$ cat src/rtl/bch_encoder_serial.sv
// Bit-serial systematic BCH(15,7) encoder: shifts the message MSB-first through
// a division LFSR and presents {message, parity} over a valid/ready handshake.
`timescale 1ns/1ps
module bch_encoder_serial #(
  parameter int          MSG_W    = 7,
  parameter int          PAR_W    = 8,
  parameter logic [8:0]  GEN_POLY = 9'b111010001
) (
  input  logic                     clk,
  input  logic                     rst,
  input  logic                     in_valid,
  output logic                     in_ready,
  input  logic [MSG_W-1:0]         in_msg,
  output logic                     out_valid,
  input  logic                     out_ready,
  output logic [MSG_W+PAR_W-1:0]   out_codeword,
  output logic                     busy
);

  typedef enum logic [1:0] {IDLE, SHIFT, DONE} state_t;

  state_t             state;
  logic [2:0]         cnt;
  logic [PAR_W-1:0]   lfsr;
  logic [MSG_W-1:0]   msg_reg;

  logic [2:0]         bit_idx;
  logic               fb;
  logic [PAR_W-1:0]   lfsr_next;

  // Message bits enter highest degree first; the x^8 term of g(x) is implicit
  // in the bit shifted out of lfsr[7].
  always_comb begin
    bit_idx   = 3'(MSG_W - 1) - cnt;
    fb        = msg_reg[bit_idx] ^ lfsr[PAR_W-1];
    lfsr_next = {lfsr[PAR_W-2:0], 1'b0} ^ (fb ? GEN_POLY[PAR_W-1:0] : '0);
  end

  assign in_ready = (state == IDLE);
  assign busy     = (state != IDLE);

  always_ff @(posedge clk or posedge rst) begin
    if (rst) begin
      state        <= IDLE;
      cnt          <= '0;
      lfsr         <= '0;
      msg_reg      <= '0;
      out_valid    <= 1'b0;
      out_codeword <= '0;
    end else begin
      case (state)
        IDLE: begin
          out_valid    <= 1'b0;
          out_codeword <= '0;
          if (in_valid) begin
            msg_reg <= in_msg;
            lfsr    <= '0;
            cnt     <= '0;
            state   <= SHIFT;
          end
        end
        SHIFT: begin
          if (cnt == 3'd7) begin
            // Counter overran the message length: abandon this encode.
            state <= IDLE;
            cnt   <= '0;
            lfsr  <= '0;
          end else begin
            lfsr <= lfsr_next;
            cnt  <= cnt + 3'd1;
            if (cnt == 3'(MSG_W - 1)) begin
              state        <= DONE;
              out_valid    <= 1'b1;
              out_codeword <= {msg_reg, lfsr_next};
            end
          end
        end
        DONE: begin
          if (out_ready) begin
            state        <= IDLE;
            out_valid    <= 1'b0;
            out_codeword <= '0;
          end
        end
        default: begin
          state        <= IDLE;
          cnt          <= '0;
          lfsr         <= '0;
          out_valid    <= 1'b0;
          out_codeword <= '0;
        end
      endcase
    end
  end

endmodule
$ cat config.mk
export PLATFORM = ihp-sg13g2
export DESIGN_NAME = bch_encoder_serial
export DESIGN_NICKNAME = d
export VERILOG_FILES = /design/src/rtl/bch_encoder_serial.sv
export SDC_FILE = /design/constraint.sdc
export NUM_CORES = 1
export LEC_CHECK = 0
export BUFFER_PORTS_ARGS = -buffer_cell sg13g2_buf_4
export CAP_MARGIN = 20
export CORE_ASPECT_RATIO = 1.2
export CORE_MARGIN = 30
export CORE_UTILIZATION = 53
export CTS_CLUSTER_SIZE = 8
export DETAILED_ROUTE_END_ITERATION = 7
export PLACE_DENSITY_LB_ADDON = 0.3
export SLEW_MARGIN = 10
export SYNTH_ARGS = -nofsm -noshare
export SYNTH_HDL_FRONTEND = slang
export SYNTH_SLANG_ARGS = --single-unit
$ cat constraint.sdc
create_clock -name clk -period 4.5 [get_ports clk]
set_clock_uncertainty 0.2 [all_clocks]
set_input_delay 0.225 -clock clk [delete_from_list [all_inputs] [get_ports clk]]
set_output_delay 0.225 -clock clk [all_outputs]
set_load 0.01 [all_outputs]
$ cat ihp-sg13g2_excerpts/config.mk
# Excerpt of ihp-sg13g2/config.mk
# The design's config.mk overrides what is set with ?=.
export DONT_USE_CELLS += \
sg13g2_lgcp_1 \
sg13g2_sighold \
sg13g2_slgcp_1 \
sg13g2_dfrbp_2
export IO_PLACER_V ?= Metal2
export IO_PLACER_H ?= Metal3
export MIN_ROUTING_LAYER    ?= Metal2
export MAX_ROUTING_LAYER    ?= Metal5
$ cat ihp-sg13g2_excerpts/tech.lef
# Excerpt of ihp-sg13g2/lef/sg13g2_tech.lef
LAYER Metal2
  TYPE ROUTING ;
  DIRECTION VERTICAL ;
  PITCH 0.48 ;
  WIDTH 0.20 ;
END Metal2
LAYER Metal3
  TYPE ROUTING ;
  DIRECTION HORIZONTAL ;
  PITCH 0.42 ;
  WIDTH 0.20 ;
END Metal3
LAYER Metal4
  TYPE ROUTING ;
  DIRECTION VERTICAL ;
  PITCH 0.48 ;
  WIDTH 0.20 ;
END Metal4
LAYER Metal5
  TYPE ROUTING ;
  DIRECTION HORIZONTAL ;
  PITCH 0.42 ;
  WIDTH 0.20 ;
END Metal5
# Excerpt of ihp-sg13g2/lef/sg13g2_stdcell.lef
SITE CoreSite
  CLASS CORE ;
  SIZE 0.48 BY 3.78 ;
END CoreSite
$ cat ihp-sg13g2_excerpts/setRC.tcl
# Excerpt of ihp-sg13g2/setRC.tcl
# kohm/um and pF/um, for estimates until the routed wires are extracted.
set_layer_rc -layer Metal2 -resistance 2.53519E-03 -capacitance 1.69121E-04
set_layer_rc -layer Metal3 -resistance 1.54329E-03 -capacitance 1.82832E-04
set_layer_rc -layer Metal4 -resistance 6.31424E-04 -capacitance 1.66454E-04
set_layer_rc -layer Metal5 -resistance 6.84051E-04 -capacitance 8.57431E-05
set_wire_rc -signal -resistance 2.07259E-03 -capacitance 1.73072E-04
set_wire_rc -clock -resistance 2.48603E-03 -capacitance 1.44812E-04
$ cat ihp-sg13g2_excerpts/cells.lib
/* Parts of the Liberty data used for synthesis and timing (excerpt, values as in the source). It
   holds, for a selection of cell families, the type with the most instances after synthesis (run
   1). It also covers part of the worst setup path after layout (run 1). Some of that path's arcs
   have their delay table, with only the index points near the path's slews and loads. Other cells,
   attributes and tables are omitted. */
/* ihp-sg13g2/lib/sg13g2_stdcell_typ_1p20V_25C.lib */
library (sg13g2_stdcell_typ_1p20V_25C) {
  delay_model : table_lookup;
  capacitive_load_unit (1,pf);
  leakage_power_unit : "1pW";
  time_unit : "1ns";
  voltage_unit : "1V";
  input_threshold_pct_fall : 50;
  input_threshold_pct_rise : 50;
  nom_temperature : 25;
  nom_voltage : 1.2;
  output_threshold_pct_fall : 50;
  output_threshold_pct_rise : 50;
  slew_lower_threshold_pct_fall : 20;
  slew_lower_threshold_pct_rise : 20;
  slew_upper_threshold_pct_fall : 80;
  slew_upper_threshold_pct_rise : 80;
  operating_conditions (sg13g2_stdcell_typ_1p20V_25C) {
    process : 1;
    temperature : 25;
    voltage : 1.2;
  }
  lu_table_template (TIMING_DELAY_7x7ds1) {
    variable_1 : input_net_transition;
    variable_2 : total_output_net_capacitance;
  }
  cell (sg13g2_buf_1) {
    area : 7.2576;
    pin (X) {
      direction : "output";
      function : "A";
      max_capacitance : 0.3;
      timing () {
        related_pin : "A";
        timing_sense : positive_unate;
        timing_type : combinational;
        cell_fall (TIMING_DELAY_7x7ds1) {
          index_1 ("0.0186, 0.0966, 0.174");
          index_2 ("0.0234, 0.039, 0.0648");
          values ( \
            "0.107891, 0.142774, 0.200168", \
            "0.142136, 0.177085, 0.234525", \
            "0.163464, 0.198522, 0.256115" \
          );
        }
      }
    }
    pin (A) {
      direction : "input";
      capacitance : 0.00226339;
      rise_capacitance : 0.00229273;
      fall_capacitance : 0.00223405;
    }
  }
  cell (sg13g2_dfrbpq_1) {
    area : 48.9888;
    cell_leakage_power : 510.516;
    pin (Q) {
      direction : "output";
      function : "IQ";
      max_capacitance : 0.3;
      timing () {
        related_pin : "CLK";
        timing_sense : non_unate;
        timing_type : rising_edge;
        cell_rise (TIMING_DELAY_7x7ds1) {
          index_1 ("0.0186, 0.0966");
          index_2 ("0.001, 0.0234, 0.039");
          values ( \
            "0.156312, 0.221556, 0.264872", \
            "0.193883, 0.259702, 0.303134" \
          );
        }
      }
    }
    pin (CLK) {
      direction : "input";
      capacitance : 0.00276968;
      rise_capacitance : 0.00296935;
      fall_capacitance : 0.00253673;
    }
    pin (D) {
      direction : "input";
      capacitance : 0.00141962;
      rise_capacitance : 0.00140953;
      fall_capacitance : 0.00142972;
    }
    pin (RESET_B) {
      direction : "input";
      capacitance : 0.00508666;
      rise_capacitance : 0.00509659;
      fall_capacitance : 0.00507838;
    }
    ff (IQ,IQN) {
      clear : "RESET_B'";
      clocked_on : "CLK";
      next_state : "D";
    }
  }
  cell (sg13g2_inv_1) {
    area : 5.4432;
    cell_leakage_power : 63.0032;
    pin (Y) {
      direction : "output";
      function : "!(A)";
      max_capacitance : 0.3;
    }
    pin (A) {
      direction : "input";
      capacitance : 0.00286745;
      rise_capacitance : 0.0029192;
      fall_capacitance : 0.00281571;
    }
  }
  cell (sg13g2_mux2_1) {
    area : 18.144;
    cell_leakage_power : 246.339;
    pin (X) {
      direction : "output";
      function : "(!S*A0)+(S*A1)";
      max_capacitance : 0.3;
    }
    pin (A0) {
      direction : "input";
      capacitance : 0.00278055;
      rise_capacitance : 0.00282301;
      fall_capacitance : 0.00273808;
    }
    pin (A1) {
      direction : "input";
      capacitance : 0.00288461;
      rise_capacitance : 0.0029269;
      fall_capacitance : 0.00284232;
    }
    pin (S) {
      direction : "input";
      capacitance : 0.00505031;
      rise_capacitance : 0.00509659;
      fall_capacitance : 0.00500403;
    }
  }
  cell (sg13g2_nand2_1) {
    area : 7.2576;
    cell_leakage_power : 81.2456;
    pin (Y) {
      direction : "output";
      function : "!(A*B)";
      max_capacitance : 0.3;
      timing () {
        related_pin : "B";
        timing_sense : negative_unate;
        timing_type : combinational;
        cell_fall (TIMING_DELAY_7x7ds1) {
          index_1 ("0.0966, 0.174, 0.3294");
          index_2 ("0.0234, 0.039");
          values ( \
            "0.16506, 0.229528", \
            "0.196359, 0.264002", \
            "0.247586, 0.323694" \
          );
        }
      }
    }
    pin (A) {
      direction : "input";
      capacitance : 0.00288593;
      rise_capacitance : 0.00292764;
      fall_capacitance : 0.00284422;
    }
    pin (B) {
      direction : "input";
      capacitance : 0.00297812;
      rise_capacitance : 0.00309603;
      fall_capacitance : 0.0028602;
    }
  }
  cell (sg13g2_o21ai_1) {
    area : 9.072;
    cell_leakage_power : 126.64;
    pin (Y) {
      direction : "output";
      function : "!((A1+A2)*B1)";
      max_capacitance : 0.3;
      timing () {
        related_pin : "A1";
        timing_sense : negative_unate;
        timing_type : combinational;
        cell_rise (TIMING_DELAY_7x7ds1) {
          index_1 ("0.0966, 0.174");
          index_2 ("0.001, 0.0234");
          values ( \
            "0.0953483, 0.256032", \
            "0.113884, 0.283765" \
          );
        }
      }
      timing () {
        related_pin : "A2";
        timing_sense : negative_unate;
        timing_type : combinational;
        cell_rise (TIMING_DELAY_7x7ds1) {
          index_1 ("0.0186, 0.0966");
          index_2 ("0.001, 0.0234");
          values ( \
            "0.0584838, 0.216364", \
            "0.0878974, 0.251992" \
          );
        }
      }
    }
    pin (A1) {
      direction : "input";
      capacitance : 0.00337155;
      rise_capacitance : 0.00346418;
      fall_capacitance : 0.00327892;
    }
    pin (A2) {
      direction : "input";
      capacitance : 0.0033406;
      rise_capacitance : 0.00352754;
      fall_capacitance : 0.00315366;
    }
    pin (B1) {
      direction : "input";
      capacitance : 0.00320963;
      rise_capacitance : 0.00329962;
      fall_capacitance : 0.00311964;
    }
  }
}
### The excerpt's cells in the synthesized netlist (run 1)

Cells by type
* nand2_1: number 38, area 275.8 µm²
* dfrbpq_1: number 36, area 1763.6 µm²
* o21ai_1: number 24, area 217.7 µm²
* mux2_1: number 9, area 163.3 µm²
* inv_1: number 7, area 38.1 µm²
* buf_1: number 2, area 14.5 µm²
* types not in the excerpt (16): number 31, area 402.6 µm²
* total: number 147, area 2875.7 µm²

### Slew, load and delay along the final worst setup path (run 1)

Loads are pin plus wire capacitance. Wire resistance can move a delay away from a plain table lookup.

* path type: reg2reg
* clock arrival at the launching flip-flop: 0.2172 ns

Arcs
* dfrbpq_1: timing arc CLK to Q, edge in and out rise to rise, input wire delay 0.0000 ns, input transition 0.0386 ns, load capacitance 0.0222 pF, cell delay 0.2276 ns
* buf_1: timing arc A to X, edge in and out rise to rise, input wire delay 0.0001 ns, input transition 0.0970 ns, load capacitance 0.0309 pF, cell delay 0.1703 ns
* nand2_1: timing arc A to Y, edge in and out rise to fall, input wire delay 0.0003 ns, input transition 0.1320 ns, load capacitance 0.0038 pF, cell delay 0.0739 ns
* o21ai_1: timing arc A2 to Y, edge in and out fall to rise, input wire delay 0.0000 ns, input transition 0.0527 ns, load capacitance 0.0080 pF, cell delay 0.1211 ns
* nand2_1: timing arc B to Y, edge in and out rise to fall, input wire delay 0.0000 ns, input transition 0.1154 ns, load capacitance 0.0247 pF, cell delay 0.1778 ns
* buf_1: timing arc A to X, edge in and out fall to fall, input wire delay 0.0003 ns, input transition 0.1516 ns, load capacitance 0.0300 pF, cell delay 0.1720 ns
* buf_1: timing arc A to X, edge in and out fall to fall, input wire delay 0.0005 ns, input transition 0.0998 ns, load capacitance 0.0331 pF, cell delay 0.1647 ns
* o21ai_1: timing arc A1 to Y, edge in and out fall to rise, input wire delay 0.0003 ns, input transition 0.1083 ns, load capacitance 0.0056 pF, cell delay 0.1317 ns

* arrival time: 1.4578 ns
* required time: 4.3831 ns
* path slack: 2.9253 ns

==> flow_metrics.env, run 1 <==
export IMPL_status="finished clean"
export IMPL_grt_pass1_wl_mm=7.70
export IMPL_area_growth_pct=23.7
export IMPL_syn_num_nets=158
export IMPL_tns_ps=0
export IMPL_yosysSeqAreaShare_pct=61.3
export IMPL_hold_ws_ps=16.4
export IMPL_final_nets=211
export IMPL_required_ps=4380
export IMPL_drive_gt1_share_pct=18.8
export IMPL_cp_arrival_ps=1460
export IMPL_synth_seq_cells=36
export IMPL_drt_total_wl_mm=4.98
export IMPL_cts_resized=0
export IMPL_ir_worst_vdd_uv=4310
export IMPL_via_per_inst=5.82
export IMPL_start_kind="register"
export IMPL_crit_family="buffers and inverters"
export IMPL_die_y_um=141
export IMPL_clk_latency_ps=220
export IMPL_hp_class="input port to register"
export IMPL_die_area_mm2=0.0179
export IMPL_synthFlopType="dfrbpq_1"
export IMPL_grt_busiest_layer="Metal2"
export IMPL_slew_violations=0
export IMPL_worst_pin_slew_ps=278
export IMPL_die_w_um=127
export IMPL_cp_max_fo=8
export IMPL_antenna_cells=0
export IMPL_worst_path_buf_inv=3
export IMPL_num_rows=21
export IMPL_clockBufferDepth=2
export IMPL_slew_headroom_pct=88.9
export IMPL_metal3_usage_pct=6.58
export IMPL_drt_first_pass_iters=3
export IMPL_cts_buffers=9
export IMPL_antenna_found_initial=0
export IMPL_drc=0
export IMPL_wl_per_cell_um=24.7
export IMPL_drt_initial_drc_count=67
export IMPL_rsz0062_at_grt="no"
export IMPL_vias=1175
export IMPL_cts_setup_buffers=0
export IMPL_grt_pass1_vias=1223
export IMPL_finalSetupViolations=0
export IMPL_core_area_mm2=0.00530
export IMPL_period_share_pct=35.0
export IMPL_clock_sinks=36
export IMPL_initial_core_util_pct=54.3
export IMPL_portBuffers=28
export IMPL_cellLeakagePower_nw=132
export IMPL_metal2_usage_pct=10.1
export IMPL_synthDistinctLibCells=22
export IMPL_avgSynthCellArea_um2=19.6
export IMPL_grt_max_degree=9
export IMPL_final_hold_violation_count=0
export IMPL_hpwl_mm=3.85
export IMPL_r2r_start="cnt[1]"
export IMPL_end_kind="register"
export IMPL_synth_warnings=1
export IMPL_gp_congestion=0.501
export IMPL_finalCriticalPeriod_ps=1570
export IMPL_worst_setup_path_type="register to register"
export IMPL_cts_tree="done"
export IMPL_cts_root_buf="buf_4"
export IMPL_ios=29
export IMPL_crit_path_start="cnt[1]"
export IMPL_syn_area_mm2=0.00288
export IMPL_slowest_stage="dfrbpq_1"
export IMPL_grtUsagemetal4_pct=0
export IMPL_slowest_delay_ps=230
export IMPL_min_from="in_valid"
export IMPL_path_cells="buf_1 -> nand2_1 -> o21ai_1 -> nand2_1 -> buf_1 -> buf_1 -> o21ai_1"
export IMPL_largest_reg_flops=15
export IMPL_syn_inst=147
export IMPL_n_tap_cell=0
export IMPL_cts_hold_buf=7
export IMPL_grt_use_total_pct=4.07
export IMPL_max_cap_violations=0
export IMPL_cpMostUsedCell="buf_1"
export IMPL_htreeDepth=3
export IMPL_ant_nets=0
export IMPL_drv_fanout=0
export IMPL_clock_fmax_mhz=635
export IMPL_path_clk_slew_ps=40
export IMPL_grt_ovfl_total=0
export IMPL_pwr_density_cell_mw_per_mm2=337
[layer usage]
| metal | wire length, µm | part of all wire, % |
|---|---|---|
| Metal4 | 46 | 0.92 |
| Metal2 | 2780 | 56 |
| Metal5 | 0 | 0 |
| Metal3 | 2160 | 43 |
[through the flow]
stage          cells  cell area [µm²]  setup WS, ps  utilization (%)  power [W]
4_1_cts          202             3560          2930             67.2    0.00121
2_1_floorplan    147             2880          3090                -   0.000923
3_3_place_gp     182             3290          3010             62.1    0.00104
5_1_grt          202             3560          2830             67.2    0.00127
6_report         202             3560          2930             67.2    0.00120
3_5_place_dp     182             3290          2940             62.1    0.00105
[tightest hold or removal path: stages]
cell	delay [ps]
buf_4	60
o21ai_1	80
nor2_1	30
[Yosys cell counts, types with 2 or more instances]
master / count / area [µm²]
xnor2_1: 2 / 29.0
inv_1: 7 / 38.1
mux2_1: 9 / 163
a21oi_1: 2 / 18.1
buf_2: 2 / 18.1
dfrbpq_1: 36 / 1760
nor2b_1: 2 / 18.1
buf_1: 2 / 14.5
a21o_1: 3 / 38.1
a22oi_1: 4 / 43.4
nand2_1: 38 / 276
xor2_1: 3 / 43.5
nor2_1: 2 / 14.5
nand3_1: 4 / 36.3
o21ai_1: 24 / 218
[layout by cell type, fill, tap and decap left out, drive strengths merged]
master,Yosys,routed
nor2b,2,2
xnor2,2,2
nor3,1,1
nand3,4,4
or3,1,1
xor2,3,3
buf,5,49
dfrbpq,36,36
nor2,2,2
a21oi,2,2
a21o,3,3
nand2,38,38
a22oi,4,4
mux2,10,10
o21ai,24,24
dlygate4sd3,0,7
inv,7,11
or2,1,1
mux4,1,1
and2,1,1
[final timing paths]
kind                                     to  slack [ps]  cells after the start
min in group asynchronous   out_codeword[9]          80                      2
setup / recovery           out_codeword[14]        2930                      7
setup reg to reg           out_codeword[14]        2930                      7
max in group asynchronous   out_codeword[6]        3270                      5
hold reg to reg            out_codeword[13]          90                      2
hold / removal                     state[0]          20                      3
[cell families after synthesis]
group / count (synthesis) / share of synthesized area, %
multiplexers: 11 / 7.70
AO/OA/AOI/OAI: 33 / 11.0
buffers and inverters: 12 / 4.04
flip-flops: 36 / 61.3
AND/OR/NAND/NOR: 50 / 13.4
XOR/XNOR: 5 / 2.52
[power breakdown]
| group | switching [W] | internal (W) |
|---|---|---|
| registers | 0.0000622 | 0.000615 |
| clock network | 0.0000730 | 0.0000758 |
| logic | 0.000188 | 0.000185 |
[layout make-up]
| type | instances | area (µm²) |
|---|---|---|
| Sequential cell | 36 | 1760 |
| Timing Repair Buffer | 47 | 608 |
| Fill cell | 258 | 1740 |
| Inverter | 7 | 38.1 |
| Multi-Input combinational cell | 99 | 996 |
| Clock inverter | 4 | 21.8 |
| Clock buffer | 9 | 131 |
Power figures use the tool's default switching activity.
==> run 2: changes to the inputs <==
--- a/config.mk
+++ b/config.mk
@@ -9,7 +9,7 @@
 export CAP_MARGIN = 20
 export CORE_ASPECT_RATIO = 1.2
 export CORE_MARGIN = 30
-export CORE_UTILIZATION = 53
+export CORE_UTILIZATION = 49
 export CTS_CLUSTER_SIZE = 8
 export DETAILED_ROUTE_END_ITERATION = 7
 export PLACE_DENSITY_LB_ADDON = 0.3
==> constraint.sdc (replaced) <==
create_clock -name clk -period 1.3 [get_ports clk]
set_clock_uncertainty 0.2 [all_clocks]
set_input_delay 0.065 -clock clk [delete_from_list [all_inputs] [get_ports clk]]
set_output_delay 0.065 -clock clk [all_outputs]
set_load 0.01 [all_outputs]
==> run 2 against run 1 <==
  * The run now ends with setup timing unresolved
  * Clock power increased to 3.5 times the previous value
  * Sequential cell count unchanged
  * Register-to-register slack got worse by 3000 ps
  * Cell area increased by 7.2%
  * Global-route usage increased by 0.12 points
  * Worst setup slack got worse by 3000 ps
  * Total power increased to 3.7 times the previous value
  * Critical path type unchanged
  * Largest cell class unchanged
==> flow_metrics.env, run 2 (synthesis results as in run 1) <==
export IMPL_drv_fanout=0
export IMPL_grt_use_total_pct=4.19
export IMPL_drt_initial_drc_count=54
export IMPL_portBuffers=28
export IMPL_grt_ovfl_total=0
export IMPL_final_nets=238
export IMPL_antenna_cells=0
export IMPL_wl_per_cell_um=23.2
export IMPL_grt_max_degree=9
export IMPL_dp_cells=204
export IMPL_ant_nets=0
export IMPL_cts_tree="done"
export IMPL_tns_ps=-362
export IMPL_required_ps=1190
export IMPL_worst_setup_path_type="register to register"
export IMPL_clock_fmax_mhz=732
export IMPL_hp_class="register to register"
export IMPL_ios=29
export IMPL_mostFrequentLayoutCell="buf_4"
export IMPL_area_growth_pct=32.7
export IMPL_htreeDepth=3
export IMPL_period_share_pct=105
export IMPL_clockBufferDepth=2
export IMPL_multi_input_area_um2=1000
export IMPL_cts_buffers=9
export IMPL_path_cells="mux2_2 -> mux4_1 -> xnor2_1 -> buf_2 -> xor2_1 -> o21ai_1"
export IMPL_slowest_stage="mux4_1"
export IMPL_hpwl_mm=4.20
export IMPL_rsz0062_at_grt="yes"
export IMPL_max_cap_violations=0
export IMPL_worst_path_buf_inv=1
export IMPL_clk_latency_ps=220
export IMPL_grt_pass1_vias=1282
export IMPL_regArea_mm2=0.00177
export IMPL_drc=0
export IMPL_worst_pin_slew_ps=218
export IMPL_die_y_um=144
export IMPL_fin_ws_ps=-65.3
export IMPL_end_kind="register"
export IMPL_largest_reg_flops=15
export IMPL_crit_family="multiplexers"
export IMPL_slew_headroom_pct=91.3
export IMPL_die_w_um=130
export IMPL_slew_violations=0
export IMPL_finalSetupViolations=11
export IMPL_vias=1260
export IMPL_failed_checks="setup timing"
export IMPL_drt_total_wl_mm=5.31
export IMPL_stdcell_count=229
export IMPL_antenna_found_initial=0
export IMPL_nFillCells=283
export IMPL_utilization_pct=65.9
export IMPL_ir_worst_vdd_uv=11000
export IMPL_slowest_delay_ps=220
export IMPL_die_area_mm2=0.0187
export IMPL_cellLeakagePower_nw=151
export IMPL_clock_sinks=36
export IMPL_core_area_mm2=0.00579
export IMPL_cp_arrival_ps=1250
export IMPL_initial_core_util_pct=49.7
export IMPL_hold_ws_ps=85.1
export IMPL_gp_congestion=0.501
export IMPL_status="complete, but fails checks"
export IMPL_n_tap_cell=0
export IMPL_drt_first_pass_iters=4
export IMPL_cts_root_buf="buf_4"
export IMPL_final_cell_mix="38 x buf_4, 37 x nand2_1, 35 x dfrbpq_1"
export IMPL_final_hold_violation_count=0
export IMPL_pwr_density_cell_mw_per_mm2=1150
export IMPL_start_kind="register"
export IMPL_cp_max_fo=5
export IMPL_num_rows=22
export IMPL_design_area_mm2=0.00382
export IMPL_placed_area_mm2=0.00348
export IMPL_drive_gt1_share_pct=19.7
export IMPL_finalCriticalPeriod_ps=1370
export IMPL_via_per_inst=5.50
export IMPL_path_clk_slew_ps=40
export IMPL_grt_pass1_wl_mm=8.42
run 2: cell count changes in the layout (fill, tap and decap cells not counted), sizes merged:
cell         before  now
dlygate4sd3       7   10
buf              49   73
run 2: worst register-to-register path, stage delays in order, from the launching register on:
cell and delay [ps]:
dfrbpq_2 210, mux2_2 190, mux4_1 220, xnor2_1 110, buf_2 110, xor2_1 110, o21ai_1 90
run 2: final cells by class:
| class | count | share of cell area, % |
|---|---|---|
| clock inverters | 4 | 0.571 |
| repair buffers | 74 | 22.5 |
| clock buffers | 9 | 3.42 |
| flip-flops and latches | 36 | 46.3 |
| multi-input cells | 99 | 26.2 |
| inverters | 7 | 0.999 |
run 2: worst paths after layout:
path                                       from               end  slack, ps  depth (start not counted)
worst max-delay path                     cnt[1]   out_codeword[6]        -70                          6
min in group asynchronous                   rst  out_codeword[11]        370                          3
worst min register to register  out_codeword[3]   out_codeword[3]         90                          2
max in group asynchronous                   rst        msg_reg[5]        250                          4
worst max register to register           cnt[1]   out_codeword[6]        -70                          6
worst min-delay path            out_codeword[3]   out_codeword[3]         90                          2
run 2: per-layer routing:
metal / part of all wire [%] / track usage (%) / wire, µm
Metal2: 60 / 11.6 / 3180
Metal3: 40 / 5.96 / 2100
Metal4: 0.66 / 0 / 35
Metal5: 0 / 0 / 0
run 2: what timing repair did:
action	4_1_cts	5_1_grt
hold buffers	10	0
hold endpoints to repair	12	0
resized for setup	0	1
pin swaps	3	1
setup buffers	2	1
endpoints found under the setup margin	11	27
run 2: through the flow:
step,worst slack [ps],total power [W]
floorplan,-96.7,0.00320
global route,-129,0.00465
CTS,-69.7,0.00443
finish,-65.3,0.00440
detailed placement,-84.1,0.00388
global placement,-12.9,0.00381
run 2: where the power goes:
group	total [W]	internal, W	switching (W)
clock	0.000515	0.000263	0.000253
sequential	0.00230	0.00213	0.000175
combinational	0.00158	0.000808	0.000775
